<file path="src/rtl/xor_r_arb_pkg.sv">
// Shared helpers for the round-robin XOR-reduction sequencer: tree sizing rules
// and the tag record that travels alongside the reduction pipeline.
package xor_r_arb_pkg;

  localparam int MAX_REQ = 16;

  // Fan-in used by the next tree level, or 0 when the width cannot be split.
  function automatic int xor_r_next_k(input int width);
    if (width % 6 == 0) return 6;
    if (width % 5 == 0) return 5;
    if (width % 4 == 0) return 4;
    return 0;
  endfunction

  function automatic bit xor_r_width_ok(input int width);
    int w;
    int k;
    w = width;
    if (w < 1) return 1'b0;
    while (w > 6) begin
      k = xor_r_next_k(w);
      if (k == 0) return 1'b0;
      w = w / k;
    end
    return 1'b1;
  endfunction

  function automatic int xor_r_latency(input int width);
    int w;
    int k;
    int lat;
    w   = width;
    lat = 1;
    while (w > 6) begin
      k = xor_r_next_k(w);
      if (k == 0) return lat;
      w   = w / k;
      lat = lat + 1;
    end
    return lat;
  endfunction

  typedef struct packed {
    logic               vld;
    logic [MAX_REQ-1:0] id;
  } tag_t;

endpackage

</file>
<file path="src/rtl/xor_r.sv">
// Pipelined XOR-reduction tree: one register per level, fan-in 6/5/4 chosen
// from the width, final level reduces at most 6 bits. No reset on the datapath.
module xor_r
  import xor_r_arb_pkg::*;
#(
  parameter int WIDTH       = 30,
  parameter int TARGET_CHIP = 2
) (
  input  logic             clk,
  input  logic [WIDTH-1:0] din,
  output logic             dout
);

  localparam int K = xor_r_next_k(WIDTH);

  if (TARGET_CHIP < 0) begin : g_bad_chip
    $error("xor_r: TARGET_CHIP must be non-negative");
  end

  if (WIDTH <= 6) begin : g_leaf
    logic dout_d, dout_q;
    always_comb dout_d = ^din;
    always_ff @(posedge clk) dout_q <= dout_d;
    assign dout = dout_q;
  end else if (K != 0) begin : g_node
    localparam int N = WIDTH / K;
    logic [N-1:0] part_d, part_q;
    always_comb begin
      part_d = '0;
      for (int j = 0; j < N; j++) part_d[j] = ^din[j*K +: K];
    end
    always_ff @(posedge clk) part_q <= part_d;
    xor_r #(.WIDTH(N), .TARGET_CHIP(TARGET_CHIP)) u_next (
      .clk  (clk),
      .din  (part_q),
      .dout (dout)
    );
  end else begin : g_bad_width
    $error("xor_r: unsupported WIDTH %0d", WIDTH);
  end

endmodule

</file>
<file path="src/rtl/xor_r_arb_rr_arb.sv">
// Combinational round-robin pick: first valid requester after 'last', wrapping.
module rr_arb #(
  parameter int NUM_REQ = 4,
  parameter int IW      = $clog2(NUM_REQ)
) (
  input  logic [NUM_REQ-1:0] valid,
  input  logic [IW-1:0]      last,
  output logic [NUM_REQ-1:0] grant,
  output logic [IW-1:0]      idx,
  output logic               any
);

  int cand;

  always_comb begin
    grant = '0;
    idx   = '0;
    any   = 1'b0;
    cand  = 0;
    for (int o = 1; o <= NUM_REQ; o++) begin
      cand = (int'(last) + o) % NUM_REQ;
      if (!any && valid[cand[IW-1:0]]) begin
        any               = 1'b1;
        idx               = cand[IW-1:0];
        grant[cand[IW-1:0]] = 1'b1;
      end
    end
  end

endmodule

</file>
<file path="src/rtl/xor_r_arb.sv">
// Shares one pipelined XOR-reduction tree among NUM_REQ requesters; a tag
// pipeline matching the tree latency routes each parity back to its owner.
module xor_r_arb
  import xor_r_arb_pkg::*;
#(
  parameter int NUM_REQ     = 4,
  parameter int WIDTH       = 30,
  parameter int TARGET_CHIP = 2
) (
  input  logic                     clk,
  input  logic                     arst,
  input  logic                     halt,
  input  logic [NUM_REQ-1:0]       req_valid,
  input  logic [NUM_REQ*WIDTH-1:0] req_data,
  output logic [NUM_REQ-1:0]       req_ready,
  output logic [NUM_REQ-1:0]       rsp_valid,
  output logic                     rsp_parity,
  output logic                     busy
);

  localparam int LAT = xor_r_latency(WIDTH);
  localparam int IW  = $clog2(NUM_REQ);

  if (!xor_r_width_ok(WIDTH)) begin : g_bad_width
    $error("xor_r_arb: WIDTH %0d not supported by xor_r", WIDTH);
  end
  if (NUM_REQ < 2 || NUM_REQ > MAX_REQ) begin : g_bad_req
    $error("xor_r_arb: NUM_REQ %0d out of range", NUM_REQ);
  end

  logic [IW-1:0]      last_d, last_q;
  logic [NUM_REQ-1:0] pick;
  logic [IW-1:0]      pick_idx;
  logic               pick_any;
  logic               xfer;
  logic [WIDTH-1:0]   tree_in;
  tag_t               tag_d [LAT];
  tag_t               tag_q [LAT];

  rr_arb #(.NUM_REQ(NUM_REQ), .IW(IW)) u_arb (
    .valid (req_valid),
    .last  (last_q),
    .grant (pick),
    .idx   (pick_idx),
    .any   (pick_any)
  );

  // arst gates the grant combinationally so nothing is offered mid-reset.
  assign xfer      = pick_any & ~halt & ~arst;
  assign req_ready = xfer ? pick : '0;

  always_comb begin
    tree_in = '0;
    for (int i = 0; i < NUM_REQ; i++)
      if (req_ready[i]) tree_in |= req_data[i*WIDTH +: WIDTH];
  end

  always_comb begin
    last_d                 = xfer ? pick_idx : last_q;
    tag_d[0].vld           = xfer;
    tag_d[0].id            = '0;
    tag_d[0].id[NUM_REQ-1:0] = pick;
    for (int s = 1; s < LAT; s++) tag_d[s] = tag_q[s-1];
  end

  always_ff @(posedge clk or posedge arst) begin
    if (arst) begin
      last_q <= IW'(NUM_REQ - 1);
      for (int s = 0; s < LAT; s++) tag_q[s] <= '0;
    end else begin
      last_q <= last_d;
      tag_q  <= tag_d;
    end
  end

  xor_r #(.WIDTH(WIDTH), .TARGET_CHIP(TARGET_CHIP)) u_tree (
    .clk  (clk),
    .din  (tree_in),
    .dout (rsp_parity)
  );

  assign rsp_valid = tag_q[LAT-1].vld ? tag_q[LAT-1].id[NUM_REQ-1:0] : '0;

  always_comb begin
    busy = 1'b0;
    for (int s = 0; s < LAT; s++) busy = busy | tag_q[s].vld;
  end

endmodule

</file>
<file path="config.mk">
export PLATFORM = asap7
export DESIGN_NAME = xor_r_arb
export DESIGN_NICKNAME = d
export VERILOG_FILES = /design/src/rtl/xor_r_arb_pkg.sv /design/src/rtl/xor_r.sv /design/src/rtl/xor_r_arb_rr_arb.sv /design/src/rtl/xor_r_arb.sv
export SDC_FILE = /design/constraint.sdc
export NUM_CORES = 1
export LEC_CHECK = 0
export ABC_AREA = 1
export BUFFER_PORTS_ARGS = -buffer_cell BUFx2_ASAP7_75t_R
export CAP_MARGIN = 30
export CORE_UTILIZATION = 40
export CORNER = BC
export DETAILED_ROUTE_END_ITERATION = 12
export PLACE_DENSITY = 0.65
export SKIP_LAST_GASP = 1
export SYNTH_ARGS = -nofsm -noshare
export SYNTH_HDL_FRONTEND = slang
export SYNTH_HIERARCHICAL = 1
export SYNTH_MINIMUM_KEEP_SIZE = 0
export SYNTH_SLANG_ARGS = --single-unit
</file>
<file path="constraint.sdc">
# times in ps, capacitances in fF
create_clock -name clk -period 980 [get_ports clk]
set_input_delay 147 -clock clk [delete_from_list [all_inputs] [get_ports clk]]
set_output_delay 147 -clock clk [all_outputs]
set_load 10 [all_outputs]
</file>
<file path="asap7_excerpts/config.mk">
# Excerpt of asap7/config.mk
# A value set with ?= is a default, which the design's own settings replace.
export DONT_USE_CELLS          = *x1p*_ASAP7* *xp*_ASAP7*
export DONT_USE_CELLS          += SDF* ICG*
export MIN_ROUTING_LAYER       ?= M2
export MIN_CLK_ROUTING_LAYER   ?= M4
export MAX_ROUTING_LAYER       ?= M7
</file>
<file path="asap7_excerpts/tech.lef">
# Excerpt of asap7/lef/asap7_tech_1x_201209.lef
LAYER M2
  TYPE ROUTING ;
  DIRECTION HORIZONTAL ;
  WIDTH 0.018 ;
  PITCH 0.045 0.036 ;
END M2
LAYER M3
  TYPE ROUTING ;
  DIRECTION VERTICAL ;
  PITCH 0.036 ;
  WIDTH 0.018 ;
END M3
LAYER M4
  TYPE ROUTING ;
  DIRECTION HORIZONTAL ;
  PITCH 0.048 ;
  WIDTH 0.024 ;
END M4
LAYER M5
  TYPE ROUTING ;
  DIRECTION VERTICAL ;
  PITCH 0.048 ;
  WIDTH 0.024 ;
END M5
LAYER M6
  TYPE ROUTING ;
  DIRECTION HORIZONTAL ;
  PITCH 0.064 ;
  WIDTH 0.032 ;
END M6
LAYER M7
  TYPE ROUTING ;
  DIRECTION VERTICAL ;
  PITCH 0.064 ;
  WIDTH 0.032 ;
  TYPE ROUTING ;
  DIRECTION VERTICAL ;
END M7
# Excerpt of asap7/lef/asap7sc7p5t_28_R_1x_220121a.lef
SITE asap7sc7p5t
  CLASS CORE ;
  SIZE 0.054 BY 0.270 ;
END asap7sc7p5t
</file>
<file path="asap7_excerpts/setRC.tcl">
# Excerpt of asap7/setRC.tcl
# kohm/um and fF/um, for estimates until the routed wires are extracted.
set_layer_rc -layer M2 -resistance 4.62311E-02 -capacitance 1.84542E-01
set_layer_rc -layer M3 -resistance 3.63251E-02 -capacitance 1.53955E-01
set_layer_rc -layer M4 -resistance 2.03083E-02 -capacitance 1.89434E-01
set_layer_rc -layer M5 -resistance 1.93005E-02 -capacitance 1.71593E-01
set_layer_rc -layer M6 -resistance 1.18619E-02 -capacitance 1.76146E-01
set_layer_rc -layer M7 -resistance 1.25311E-02 -capacitance 1.47030E-01
set_wire_rc -signal -resistance 3.23151E-02 -capacitance 1.73323E-01
set_wire_rc -clock -resistance 5.13971E-02 -capacitance 1.44549E-01
</file>
<file path="asap7_excerpts/cells.lib">
/* Excerpt of the cell library that the flow read, with its values unchanged. It holds, for a
   selection of cell families, the type with the most total area after synthesis of run 1. Some
   cells of the worst setup path after layout of run 1 are included. Some of that path's arcs have
   their delay table, with only the index points near the path's slews and loads. Further tables are
   examples, with their first few index points only. Units and nominal conditions, the same in each
   file, are given once. Everything else is left out. */
/* asap7/lib/NLDM/asap7sc7p5t_AO_RVT_FF_nldm_211120.lib.gz */
library (asap7sc7p5t_AO_RVT_FF_nldm_211120) {
  delay_model : table_lookup;
  capacitive_load_unit (1,ff);
  leakage_power_unit : "1pW";
  time_unit : "1ps";
  voltage_unit : "1V";
  nom_temperature : 0;
  nom_voltage : 0.77;
  operating_conditions (PVT_0P77V_0C) {
    process : 1;
    temperature : 0;
    voltage : 0.77;
  }
  lu_table_template (delay_template_7x7_x1) {
    variable_1 : input_net_transition;
    variable_2 : total_output_net_capacitance;
  }
  cell (AOI21x1_ASAP7_75t_R) {
    area : 0.11664;
    pin (Y) {
      direction : output;
      function : "(!A1 * !B) + (!A2 * !B)";
      max_capacitance : 23.04;
      timing () {
        related_pin : "A2";
        timing_sense : negative_unate;
        timing_type : combinational;
        cell_rise (delay_template_7x7_x1) {
          index_1 ("10, 20");
          index_2 ("2.88, 5.76");
          values ( \
            "14.3608, 21.6687", \
            "16.7629, 24.143" \
          );
        }
      }
    }
    pin (A1) {
      direction : input;
      capacitance : 1.23979;
    }
    pin (A2) {
      direction : input;
      capacitance : 1.08977;
    }
    pin (B) {
      direction : input;
      capacitance : 1.24162;
    }
  }
}
/* asap7/lib/NLDM/asap7sc7p5t_INVBUF_RVT_FF_nldm_220122.lib.gz */
library (asap7sc7p5t_INVBUF_RVT_FF_nldm_211120) {
  lu_table_template (delay_template_7x7_x1) {
    variable_1 : input_net_transition;
    variable_2 : total_output_net_capacitance;
  }
  power_lut_template (power_template_7x7_x1) {
    variable_1 : input_transition_time;
    variable_2 : total_output_net_capacitance;
  }
  cell (BUFx3_ASAP7_75t_R) {
    area : 0.08748;
    pin (Y) {
      direction : output;
      function : "A";
      max_capacitance : 92.16;
      timing () {
        related_pin : "A";
        timing_sense : positive_unate;
        timing_type : combinational;
        cell_rise (delay_template_7x7_x1) {
          index_1 ("5, 10");
          index_2 ("46.08, 92.16");
          values ( \
            "52.1587, 92.8633", \
            "53.6453, 94.3518" \
          );
        }
      }
    }
    pin (A) {
      direction : input;
      capacitance : 0.693513;
    }
  }
  cell (INVx1_ASAP7_75t_R) {
    area : 0.04374;
    leakage_power () {
      value : 32.6162;
    }
    pin (Y) {
      direction : output;
      function : "!A";
      max_capacitance : 46.08;
      timing () {
        related_pin : "A";
        timing_sense : negative_unate;
        timing_type : combinational;
        cell_rise (delay_template_7x7_x1) {
          index_1 ("10, 20");
          index_2 ("0.72, 1.44");
          values ( \
            "6.61307, 8.77241", \
            "8.68634, 11.5546" \
          );
        }
      }
      internal_power () {
        related_pin : "A";
        rise_power (power_template_7x7_x1) {
          index_1 ("5, 10");
          index_2 ("0.72, 1.44, 2.88");
          values ( \
            "0.156114, 0.160783, 0.164614", \
            "0.150311, 0.153121, 0.155965" \
          );
        }
      }
    }
    pin (A) {
      direction : input;
      capacitance : 0.683716;
    }
  }
}
/* asap7/lib/NLDM/asap7sc7p5t_SIMPLE_RVT_FF_nldm_211120.lib.gz */
library (asap7sc7p5t_SIMPLE_RVT_FF_nldm_250407) {
  lu_table_template (delay_template_7x7) {
    variable_1 : input_net_transition;
    variable_2 : total_output_net_capacitance;
  }
  power_lut_template (power_template_7x7) {
    variable_1 : input_transition_time;
    variable_2 : total_output_net_capacitance;
  }
  cell (NAND2x1_ASAP7_75t_R) {
    area : 0.08748;
    pin (Y) {
      direction : output;
      function : "(!A) + (!B)";
      max_capacitance : 46.08;
      timing () {
        related_pin : "B";
        timing_sense : negative_unate;
        timing_type : combinational;
        cell_fall (delay_template_7x7) {
          index_1 ("10, 20, 40");
          index_2 ("0.72, 1.44, 2.88");
          values ( \
            "6.2146, 8.04685, 11.0664", \
            "7.52647, 9.95867, 13.8238", \
            "9.01385, 12.2779, 17.3905" \
          );
        }
      }
    }
    pin (A) {
      direction : input;
      capacitance : 1.07898;
    }
    pin (B) {
      direction : input;
      capacitance : 1.08055;
    }
  }
  cell (NAND3x1_ASAP7_75t_R) {
    area : 0.16038;
    pin (Y) {
      direction : output;
      function : "(!A) + (!B) + (!C)";
      max_capacitance : 46.08;
      timing () {
        related_pin : "A";
        timing_sense : negative_unate;
        timing_type : combinational;
        cell_rise (delay_template_7x7) {
          index_1 ("10, 20, 40, 80");
          index_2 ("0.72, 1.44");
          values ( \
            "8.72899, 10.8343", \
            "11.1919, 13.8669", \
            "14.7761, 18.2424", \
            "20.2389, 24.7138" \
          );
        }
      }
    }
    pin (A) {
      direction : input;
      capacitance : 1.42068;
    }
    pin (B) {
      direction : input;
      capacitance : 1.38196;
    }
    pin (C) {
      direction : input;
      capacitance : 1.33341;
    }
  }
  cell (NOR2x1_ASAP7_75t_R) {
    area : 0.08748;
    pin (Y) {
      direction : output;
      function : "(!A * !B)";
      max_capacitance : 46.08;
      timing () {
        related_pin : "A";
        timing_sense : negative_unate;
        timing_type : combinational;
        cell_fall (delay_template_7x7) {
          index_1 ("80, 160");
          index_2 ("0.72, 1.44");
          values ( \
            "18.0619, 21.9238", \
            "23.8376, 28.8276" \
          );
        }
      }
    }
    pin (A) {
      direction : input;
      capacitance : 1.08944;
    }
    pin (B) {
      direction : input;
      capacitance : 1.10419;
    }
  }
  cell (NOR3x1_ASAP7_75t_R) {
    area : 0.16038;
    cell_leakage_power : 48.4867;
    leakage_power () {
      value : 48.4867;
    }
    pin (Y) {
      direction : output;
      function : "(!A * !B * !C)";
      max_capacitance : 46.08;
      internal_power () {
        related_pin : "C";
        rise_power (power_template_7x7) {
          index_1 ("5, 10, 20");
          index_2 ("0.72, 1.44, 2.88");
          values ( \
            "1.27169, 1.27575, 1.27766", \
            "1.26203, 1.26694, 1.27204", \
            "1.25463, 1.25823, 1.26224" \
          );
        }
      }
    }
    pin (A) {
      direction : input;
      capacitance : 1.43523;
    }
    pin (B) {
      direction : input;
      capacitance : 1.39649;
    }
    pin (C) {
      direction : input;
      capacitance : 1.3572;
    }
  }
}
/* asap7/lib/NLDM/asap7sc7p5t_SEQ_RVT_FF_nldm_220123.lib */
library (asap7sc7p5t_SEQ_RVT_FF_nldm_220123) {
  lu_table_template (delay_template_7x7) {
    variable_1 : input_net_transition;
    variable_2 : total_output_net_capacitance;
  }
  cell (DFFASRHQNx1_ASAP7_75t_R) {
    area : 0.37908;
    leakage_power () {
      value : 190.671;
    }
    pin (QN) {
      direction : output;
      function : "IQN";
      max_capacitance : 46.08;
      timing () {
        related_pin : "CLK";
        timing_sense : non_unate;
        timing_type : rising_edge;
        cell_rise (delay_template_7x7) {
          index_1 ("10, 20, 40");
          index_2 ("0.72, 1.44");
          values ( \
            "38.459, 42.001", \
            "41.1668, 44.7092", \
            "45.1073, 48.6359" \
          );
        }
      }
    }
    pin (CLK) {
      direction : input;
      capacitance : 0.503152;
    }
    pin (D) {
      direction : input;
      capacitance : 0.623429;
    }
    pin (RESETN) {
      direction : input;
      capacitance : 0.802909;
    }
    pin (SETN) {
      direction : input;
      capacitance : 1.16446;
    }
    ff (IQN,IQNN) {
      clear : "!SETN";
      clocked_on : "CLK";
      next_state : "!D";
      preset : "!RESETN";
    }
  }
}
</file>
; The excerpt's cells in the synthesized netlist of run 1
[synth_cells_by_type]
columns = cell, n, total_area_um2
row1 = NOR3x1, 124, 19.887
row2 = NOR2x1, 76, 6.648
row3 = INVx1, 149, 6.517
row4 = DFFASRHQNx1, 12, 4.549
row5 = NAND2x1, 51, 4.461
row6 = NAND3x1, 7, 1.123
row7 = BUFx3, 9, 0.787
row8 = AOI21x1, 4, 0.467
row9 = other types (21), 101, 14.347
row10 = all cells, 533, 58.787

; Cell delays on the worst setup path of the routed design of run 1
; Extracted parasitics: loads include the wires, and delays are computed at the effective capacitance, not at the whole load.
[layout_launch]
kind = register to output
launch_clk_at_ps = 37.7
[layout_path_arcs]
columns = cell, pins, edge_in_out, input_wire_delay_ps, input_transition_ps, load_fF, arc_delay_ps
row1 = DFFASRHQNx1, CLK to QN, rise to rise, 0.0, 15.5, 0.73, 39.9
row2 = INVx1, A to Y, rise to fall, 0.1, 13.1, 23.09, 56.0
row3 = INVx5, A to Y, fall to rise, 5.2, 125.9, 9.97, 28.0
row4 = NAND2x1, B to Y, rise to fall, 1.1, 38.6, 1.90, 13.7
row5 = AOI21x1, A2 to Y, fall to rise, 0.2, 18.4, 3.70, 18.4
row6 = NOR2x2, A to Y, rise to fall, 0.3, 39.6, 7.64, 24.0
row7 = INVx3, A to Y, fall to rise, 1.0, 30.7, 6.09, 15.6
row8 = NOR3x2, C to Y, rise to fall, 0.4, 19.8, 7.86, 21.9
row9 = NAND3x1, A to Y, fall to rise, 1.0, 30.4, 1.13, 14.8
row10 = NAND2x1, B to Y, rise to fall, 0.1, 23.7, 1.41, 10.3
row11 = INVx1, A to Y, fall to rise, 0.1, 13.3, 0.72, 7.3
row12 = BUFx3, A to Y, rise to rise, 0.1, 8.3, 46.92, 44.9
row13 = NOR2x1, A to Y, rise to fall, 9.6, 110.9, 0.60, 19.6
row14 = BUFx2, A to Y, fall to fall, 0.0, 22.8, 10.14, 29.5
[layout_capture]
arrival_time_ps = 401.5
required_ps = 833.0
path_slack_ps = 431.5

==> results.json, run 1 <==
{
  "status": "completed",
  "utilization_pct": 48.8,
  "drt_iter0_drc": 65,
  "postRouteAntennaNets": 0,
  "cpMaxStageDelayCell": "INVx1",
  "cts_max_level": 1,
  "post_cts.repair.setup_buffers": 0,
  "grtUsagem4_pct": 2.23,
  "postCtsHoldBufs": 0,
  "worstSkewPairLatency_ps": 38,
  "yosysTopAreaCellShare_pct": 33.8,
  "portBuffers": 136,
  "cts-root-buf": "BUFx4",
  "grt_first_pass_wirelength_mm": 1.87,
  "dr.pass1.iters": 2,
  "layout-drive-gt1-share_pct": 28.7,
  "pre_cts_slack_ps": 436,
  "avgSynthCellArea_um2": 0.110,
  "die_h_um": 14.1,
  "start_util_pct": 40.9,
  "fin_crit_ps": 548,
  "nFillCells": 796,
  "die_w_um": 14.1,
  "p_leak_uw": 0.0346,
  "coreArea_um2": 144,
  "synthArstFlopShare_pct": 66.7,
  "path_buf_inv": 6,
  "multi_input_area_um2": 42.5,
  "holdCritPathClass": "flop to flop",
  "setup_viol": 0,
  "die_area_um2": 199,
  "crit_type": "flop to primary output",
  "synth_largest_area_cell": "NOR3x1",
  "synth_flop_cell": "DFFASRHQNx1",
  "globalRoute.busiestLayer": "M2",
  "place_congestion": 0.560,
  "grt_util_all_layers_pct": 7.11,
  "crit_family": "buffers and inverters",
  "use_m2_pct": 15.0,
  "fin_crit_sh_pct": 56.0,
  "viasPerCell": 5.54,
  "worst_pin_slew_ps": 152,
  "slew_violations": 0,
  "cts_tree": "done",
  "syn_inst": 533,
  "grt_pass1_vias": 4415,
  "cts_resized": 0,
  "cts_made_buffers": 3,
  "drt_wl_total_mm": 1.13,
  "rsz0062_at_grt": "false",
  "drc": 0,
  "yosys-top-cells-area": "NOR3x1 34%, NOR2x1 11%, INVx1 11%",
  "area_delta_synth_final_pct": 19.3,
  "ys_top_cells_by_count": "149 x INVx1, 124 x NOR3x1, 76 x NOR2x1, 51 x NAND2x1, 15 x XOR2x2",
  "max_freq_mhz": 1820,
  "pin_count": 137,
  "synth_area_um2": 58.8,
  "final.setup_skew_ps": 1.72,
  "use_m3_pct": 14.8,
  "cp.arrival_ps": 401,
  "vias": 4146,
  "fin_setup_tns_ps": 0,
  "clk_transition_reported_paths_ps": 15,
  "slew_headroom_pct": 52.6,
  "synth_cell_type_count": 29,
  "crit_fanout": 31,
  "regArea_um2": 6.30,
  "worstPathCellList": "INVx1 > INVx5 > NAND2x1 > AOI21x1 > NOR2x2 > INVx3 > NOR3x2 > NAND3x1 > NAND2x1 > INVx1 > BUFx3 > NOR2x1 > BUFx2",
  "cap_violations": 0,
  "fin_nets": 789,
  "end_kind": "primary output",
  "crit_path_start_kind": "flop",
  "hold_violations": 0,
  "grt_overflow": 0,
  "power_density_nw_per_um2": 7820,
  "cts_buffer_depth": 2,
  "clock_sinks": 18,
  "wire_per_inst_um": 1.51,
  "std_cell_rows": 44,
  "yosys_warnings": 35,
  "antenna_cells": 0,
  "ys_seq_area_share_pct": 10.7,
  "dp_hpwl_um": 969,
  "ir_worst_vdd_mv": 2.93,
  "synthMostInstantiatedCell": "INVx1",
  "crit_required_ps": 833,
  "fin_ws_ps": 432,
  "synth_seq_cells": 18,
  "grt_start_max_net_pins": 58,
  "cpPeakStageDelay_ps": 56
}
-- cell usage in the layout (no fill, tap or decap), types with 2 or more instances in the layout --
master	n
BUFx3	5
AO21x1	7
INVx2	2
DFFASRHQNx1	12
DFFHQNx1	6
OAI21x1	10
XNOR2x2	2
NAND3x1	6
BUFx4	3
OR4x1	2
TIEHIx1	12
INVx1	149
AND2x2	5
NAND2x1	51
AOI21x1	4
BUFx2	136
NAND2x2	7
XOR2x1	12
NOR2x2	4
NOR2x1	76
XOR2x2	15
NOR3x1	124
NAND3x2	3
-- worst register-to-register path, stage by stage, from the launching register on --
cell	delay, ps
DFFASRHQNx1	40
INVx1	66
INVx5	28
NAND2x1	19
AOI21x1	15
NOR2x2	21
INVx3	15
OR4x1	34
NAND3x2	65
BUFx6f	60
NOR3x1	56
NOR2x1	12
NAND2x1	8
XOR2x2	27
XOR2x1	18
XOR2x1	16
-- state kept, by name (all words and copies together) (netlist names) --
| name | flops |
|---|---|
| tag_d | 5 |
| tag_q | 5 |
| u_tree/g_node.part_q | 5 |
| last_q | 2 |
| u_tree/g_node.u_next/dout | 1 |
-- worst paths after layout --
kind	startpoint	to	slack, ps	cells after the start
worst max-delay path	last_q[0]$_DFFE_PP1P_	req_ready[3]	432	13
worst min-delay path	tag_d[3]$_DFF_PP0_	tag_q[3]$_DFF_PP0_	30	1
worst max register to register	last_q[0]$_DFFE_PP1P_	u_tree/g_node.part_q[2]$_DFF_P_	473	15
worst min register to register	tag_d[3]$_DFF_PP0_	tag_q[3]$_DFF_PP0_	30	1
max in group asynchronous	arst	last_q[0]$_DFFE_PP1P_	834	2
min in group asynchronous	arst	tag_q[16]$_DFF_PP0_	116	2
-- logic make-up after synthesis --
family | after synthesis | share of synthesized area, %
flops | 18 | 10.7
compound gates | 22 | 3.99
other cells | 1 | 0.0744
buf+inv | 184 | 17.1
xor+xnor | 29 | 8.21
simple gates | 279 | 59.9
-- layout make-up --
| cell class | count | area share, % |
|---|---|---|
| clock buffer | 4 | 0.686 |
| inverter | 154 | 9.83 |
| multi-input combinational | 330 | 60.7 |
| sequential | 18 | 8.98 |
| tap | 88 | 3.66 |
| tie | 12 | 0.748 |
| timing repair buffer | 143 | 15.4 |
-- stage by stage --
step | total power (µW) | std cells | hold slack (ps) | instance area (µm²)
2_1_floorplan | 502 | 544 | 30.8 | 59.3
3_3_place_gp | 527 | 744 | 30.9 | 69.3
3_5_place_dp | 533 | 745 | 31.2 | 69.6
4_1_cts | 554 | 749 | 30.7 | 70.1
5_1_grt | 572 | 749 | 30.8 | 70.1
6_report | 549 | 749 | 30.4 | 70.1
-- power breakdown --
group | leakage, µW | internal, µW | switching [µW] | total [µW]
combinational | 0.0320 | 169 | 304 | 472
clock | 0.000381 | 11.9 | 8.63 | 20.5
sequential | 0.00226 | 51.3 | 4.57 | 55.9
total | 0.0346 | 232 | 317 | 549
-- routing by layer --
metal	part of all wire, %	wire length (µm)	vias up
M7	0	0	-
M6	0	0	0
M5	7.6	86	0
M4	7.5	85	80
M3	48	543	204
M2	37	418	2065
M1	-	-	1797
Note: power is estimated with default switching activity, not from simulation.
==> inputs of run 2 (changes only) <==
--- a/config.mk
+++ b/config.mk
@@ -11,7 +11,7 @@
 export CORE_UTILIZATION = 40
 export CORNER = BC
 export DETAILED_ROUTE_END_ITERATION = 12
-export PLACE_DENSITY = 0.65
+export PLACE_DENSITY = 0.68
 export SKIP_LAST_GASP = 1
 export SYNTH_ARGS = -nofsm -noshare
 export SYNTH_HDL_FRONTEND = slang
==> constraint.sdc (replaced) <==
# times in ps, capacitances in fF
create_clock -name clk -period 460 [get_ports clk]
set_input_delay 69 -clock clk [delete_from_list [all_inputs] [get_ports clk]]
set_output_delay 69 -clock clk [all_outputs]
set_load 10 [all_outputs]
==> results.json, run 2 (same netlist as run 1, synthesis figures left out) <==
{
  "status": "completed",
  "cap_violations": 0,
  "fin_crit_ps": 439,
  "r2r_cells": 17,
  "grt_first_pass_wirelength_mm": 1.89,
  "antenna_cells": 0,
  "nFillCells": 763,
  "final.setup_skew_ps": 1.77,
  "worstSkewPairLatency_ps": 38,
  "fin_setup_tns_ps": 0,
  "crit_fanout": 15,
  "grt_util_all_layers_pct": 7.17,
  "cpMaxStageDelayCell": "DFFASRHQNx1",
  "std_cell_rows": 44,
  "power_frac_seq_pct": 10.0,
  "fin_nets": 799,
  "cpMostUsedCell": "BUFx3",
  "post_cts.repair.setup_buffers": 0,
  "grt_pass1_vias": 4522,
  "die_h_um": 14.1,
  "final_cell_mix": "149 x INVx1, 136 x BUFx2, 124 x NOR3x1, 76 x NOR2x1, 51 x NAND2x1",
  "drt_wl_total_mm": 1.13,
  "dr.pass1.iters": 3,
  "crit_family": "buffers and inverters",
  "grt_start_max_net_pins": 32,
  "holdCritPathClass": "flop to flop",
  "intPower_uw": 507,
  "end_kind": "primary output",
  "crit_required_ps": 391,
  "min_to": "tag_q[3]$_DFF_PP0_",
  "pin_count": 137,
  "cts_resized": 0,
  "area_delta_synth_final_pct": 20.7,
  "power_frac_comb_pct": 86.2,
  "rsz0062_at_grt": "false",
  "final_common_cell": "INVx1",
  "hold_violations": 0,
  "setup_viol": 0,
  "worst_pin_slew_ps": 76.7,
  "cp.arrival_ps": 370,
  "die_w_um": 14.1,
  "clock_sinks": 18,
  "cts_made_buffers": 3,
  "drc": 0,
  "cts-root-buf": "BUFx4",
  "clkPwrFrac_pct": 3.7,
  "max_freq_mhz": 2280,
  "ir_worst_vdd_mv": 6.11,
  "worstPathCellList": "INVx1 > BUFx3 > NAND2x1 > AOI21x1 > NOR2x2 > INVx3 > OR4x1 > NAND3x2 > BUFx3 > NOR2x1 > BUFx2",
  "clk_transition_reported_paths_ps": 16,
  "cpPeakStageDelay_ps": 40,
  "r2r_end": "u_tree/g_node.part_q[1]$_DFF_P_",
  "wire_per_inst_um": 1.49,
  "fin_crit_sh_pct": 95.4,
  "place_congestion": 0.566,
  "slew_violations": 0,
  "switchingPower_uw": 681,
  "worstHoldStart": "tag_d[3]$_DFF_PP0_",
  "cts_tree": "done",
  "path_buf_inv": 5,
  "viasPerCell": 5.48,
  "vias": 4157,
  "crit_path_start_kind": "flop",
  "p_leak_uw": 0.0354,
  "grt_overflow": 0,
  "die_area_um2": 199,
  "power.total_uw": 1190,
  "power_density_nw_per_um2": 16700,
  "cts_max_level": 1,
  "worstHoldPathCells": 1,
  "crit_type": "flop to primary output",
  "slew_headroom_pct": 76.0,
  "coreArea_um2": 144,
  "drt_iter0_drc": 34,
  "dp_hpwl_mm": 1.01,
  "layout-drive-gt1-share_pct": 29.8,
  "start_util_pct": 40.9,
  "portBuffers": 136,
  "postRouteAntennaNets": 0,
  "p_sw_share_pct": 57.3,
  "cts_buffer_depth": 2,
  "r2r_start": "last_q[0]$_DFFE_PP1P_",
  "postCtsHoldBufs": 0,
  "worst-r2r-setup-slack_ps": 56
}
==> run 2: changes by cell type in the layout (fill, tap and decap cells not counted), sizes merged <==
| cell | change |
|---|---|
| BUF | +10 |
==> run 2: worst max path at each step <==
stage / startpoint / end / slack (ps) / cells past startpoint
6_report: last_q[0]$_DFFE_PP1P_ / req_ready[1] / 21 / 11
5_1_grt: last_q[0]$_DFFE_PP1P_ / req_ready[1] / 10 / 11
4_1_cts: last_q[0]$_DFFE_PP1P_ / req_ready[1] / 22 / 10
3_5_place_dp: last_q[0]$_DFFE_PP1P_ / u_tree/g_node.part_q[1]$_DFF_P_ / 59 / 17
3_3_place_gp: last_q[0]$_DFFE_PP1P_ / u_tree/g_node.part_q[1]$_DFF_P_ / 63 / 17
2_1_floorplan: last_q[0]$_DFFE_PP1P_ / u_tree/g_node.part_q[0]$_DFF_P_ / 125 / 17
==> run 2: metrics by stage <==
| step | cell area [µm²] | setup WS [ps] | instances | utilization (%) | hold WS, ps |
|---|---|---|---|---|---|
| after floorplan | 59.3 | 125 | 544 | - | 30.8 |
| after global placement | 70.5 | 63.5 | 755 | 49.0 | 31.1 |
| after detailed placement | 70.5 | 59.5 | 755 | 49.0 | 31.9 |
| after CTS | 70.9 | 22.3 | 759 | 49.4 | 31.2 |
| after global routing | 70.9 | 10.0 | 759 | 49.4 | 32.2 |
| final | 70.9 | 21.2 | 759 | 49.4 | 31.1 |
==> run 2: power by group through the flow <==
stage | clock, µW | sequential [µW] | combinational, µW
finish | 44.5 | 119 | 1020
global placement | 0 | 121 | 1020
floorplan | 0 | 119 | 951
global route | 46.9 | 121 | 1070
detailed placement | 0 | 121 | 1030
CTS | 44.9 | 119 | 1030
==> run 2: final cells by class <==
class | count | area [µm²] | share of cell area (%)
Inverter | 154 | 6.90 | 9.72
Clock buffer | 4 | 0.481 | 0.678
Tie cell | 12 | 0.525 | 0.740
Multi-Input combinational cell | 330 | 42.5 | 60.0
Timing Repair Buffer | 153 | 11.6 | 16.4
Sequential cell | 18 | 6.30 | 8.88
Tap cell | 88 | 2.57 | 3.62
==> run 2: routing by layer <==
layer,wire [µm],GRT usage [%],part of all wire [%]
M7,0,0,0
M6,0,0,0
M5,69,1.94,6.1
M4,97,2.63,8.6
M3,547,14.7,48
M2,420,15.5,37
==> inputs of run 3 (changes only) <==
--- a/config.mk
+++ b/config.mk
@@ -8,10 +8,10 @@
 export ABC_AREA = 1
 export BUFFER_PORTS_ARGS = -buffer_cell BUFx2_ASAP7_75t_R
 export CAP_MARGIN = 30
-export CORE_UTILIZATION = 40
+export CORE_UTILIZATION = 49
 export CORNER = BC
 export DETAILED_ROUTE_END_ITERATION = 12
-export PLACE_DENSITY = 0.68
+export PLACE_DENSITY = 0.8
 export SKIP_LAST_GASP = 1
 export SYNTH_ARGS = -nofsm -noshare
 export SYNTH_HDL_FRONTEND = slang
==> results.json, run 3 (same netlist as run 1, synthesis figures left out) <==
{
  "status": "completed",
  "dp_hpwl_um": 979,
  "fin_crit_ps": 442,
  "fin_setup_tns_ps": 0,
  "place_congestion": 0.559,
  "p_leak_uw": 0.0353,
  "slew_headroom_pct": 67.1,
  "rsz0062_at_grt": "false",
  "drt_iter0_drc": 80,
  "final.setup_skew_ps": 1.52,
  "die_area_um2": 168,
  "postRouteAntennaNets": 0,
  "slew_violations": 0,
  "std_cell_rows": 40,
  "cp.arrival_ps": 373,
  "nFillCells": 643,
  "drt_wl_total_mm": 1.14,
  "worstSkewPairLatency_ps": 38,
  "crit_fanout": 36,
  "worst_pin_slew_ps": 105,
  "fin_ws_ps": 17.8,
  "holdWs_ps": 30.7,
  "postCtsHoldBufs": 0,
  "vias": 4286,
  "grt_overflow": 0,
  "wire_per_inst_um": 1.53,
  "area_delta_synth_final_pct": 19.9,
  "fin_crit_sh_pct": 96.1,
  "worst-r2r-setup-slack_ps": 61,
  "die_h_um": 13.0,
  "fin_nets": 794,
  "cts_made_buffers": 3,
  "cap_violations": 0,
  "clock_sinks": 18,
  "portBuffers": 136,
  "pin_count": 137,
  "pre_cts_slack_ps": 66.8,
  "cts-root-buf": "BUFx4",
  "setup_viol": 0,
  "hold_violations": 0,
  "viasPerCell": 5.75,
  "start_util_pct": 49.9,
  "final_cell_mix": "149 x INVx1, 136 x BUFx2, 124 x NOR3x1, 76 x NOR2x1, 51 x NAND2x1",
  "ir_worst_vdd_mv": 16.3,
  "cts_tree": "done",
  "crit_path_start_kind": "flop",
  "crit_type": "flop to primary output",
  "layout-drive-gt1-share_pct": 29.3,
  "end_kind": "primary output",
  "antenna_cells": 0,
  "cts_buffer_depth": 2,
  "grt_start_max_net_pins": 37,
  "cts_max_level": 1,
  "drc": 0,
  "grt_pass1_vias": 4483,
  "max_freq_mhz": 2260,
  "cts_resized": 0,
  "clk_transition_reported_paths_ps": 16,
  "dr.pass1.iters": 3,
  "coreArea_um2": 118,
  "holdCritPathClass": "flop to flop",
  "die_w_um": 13.0,
  "power_density_nw_per_um2": 17000,
  "grt_util_all_layers_pct": 8.36,
  "crit_required_ps": 391,
  "final_common_cell": "INVx1",
  "multi_input_area_um2": 42.5,
  "grt_first_pass_wirelength_mm": 1.87,
  "regArea_um2": 6.30,
  "post_cts.repair.setup_buffers": 0
}
## run 3: worst max-delay path, stage by stage (launching register included)
cell,delay (ps)
DFFASRHQNx1,40
INVx1,49
INVx5,20
NAND2x1,17
AOI21x1,15
NOR2x2,21
INVx3,14
OR4x1,34
NAND3x2,24
BUFx6f,35
NOR2x1,15
BUFx2,28
## run 3: per-stage QoR
| stage | cell area (µm²) | std cells | total power (µW) | utilization (%) |
|---|---|---|---|---|
| floorplan | 59.3 | 544 | 1070 | - |
| global placement | 70.0 | 742 | 1140 | 59.4 |
| detailed placement | 70.0 | 742 | 1160 | 59.4 |
| CTS | 70.5 | 746 | 1200 | 59.9 |
| global route | 70.5 | 746 | 1240 | 59.9 |
| finish | 70.5 | 746 | 1200 | 59.9 |
## run 3: area by class of cell
| cell class | instances | area share, % |
|---|---|---|
| clock buffer | 4 | 0.682 |
| tap | 80 | 3.31 |
| multi-input combinational | 330 | 60.3 |
| inverter | 154 | 9.78 |
| timing repair buffer | 148 | 16.2 |
| sequential | 18 | 8.93 |
| tie | 12 | 0.744 |
## run 3: power breakdown
| part | switching, µW | internal, µW | total, µW | leakage, µW |
|---|---|---|---|---|
| logic | 657 | 376 | 1030 | 0.0326 |
| registers | 10.2 | 109 | 119 | 0.00226 |
| clock network | 20.0 | 25.4 | 45.4 | 0.000381 |
## run 3: per-layer routing
layer | up-vias | wire (µm) | GRT usage [%]
M5 | 2 | 53 | 1.88
M3 | 222 | 585 | 18.8
M4 | 74 | 102 | 2.94
M1 | 1809 | - | -
M2 | 2179 | 397 | 16.8
M6 | 0 | 0 | 0
M7 | - | 0 | 0
## run 3: worst paths after layout
kind	depth (start not counted)	endpoint	startpoint
min in group asynchronous	2	tag_d[16]$_DFF_PP0_	arst
min reg2reg	1	tag_q[3]$_DFF_PP0_	tag_d[3]$_DFF_PP0_
max in group asynchronous	2	last_q[0]$_DFFE_PP1P_	arst
min	1	tag_q[3]$_DFF_PP0_	tag_d[3]$_DFF_PP0_
max reg2reg	15	u_tree/g_node.part_q[3]$_DFF_P_	last_q[0]$_DFFE_PP1P_
max	11	req_ready[0]	last_q[0]$_DFFE_PP1P_
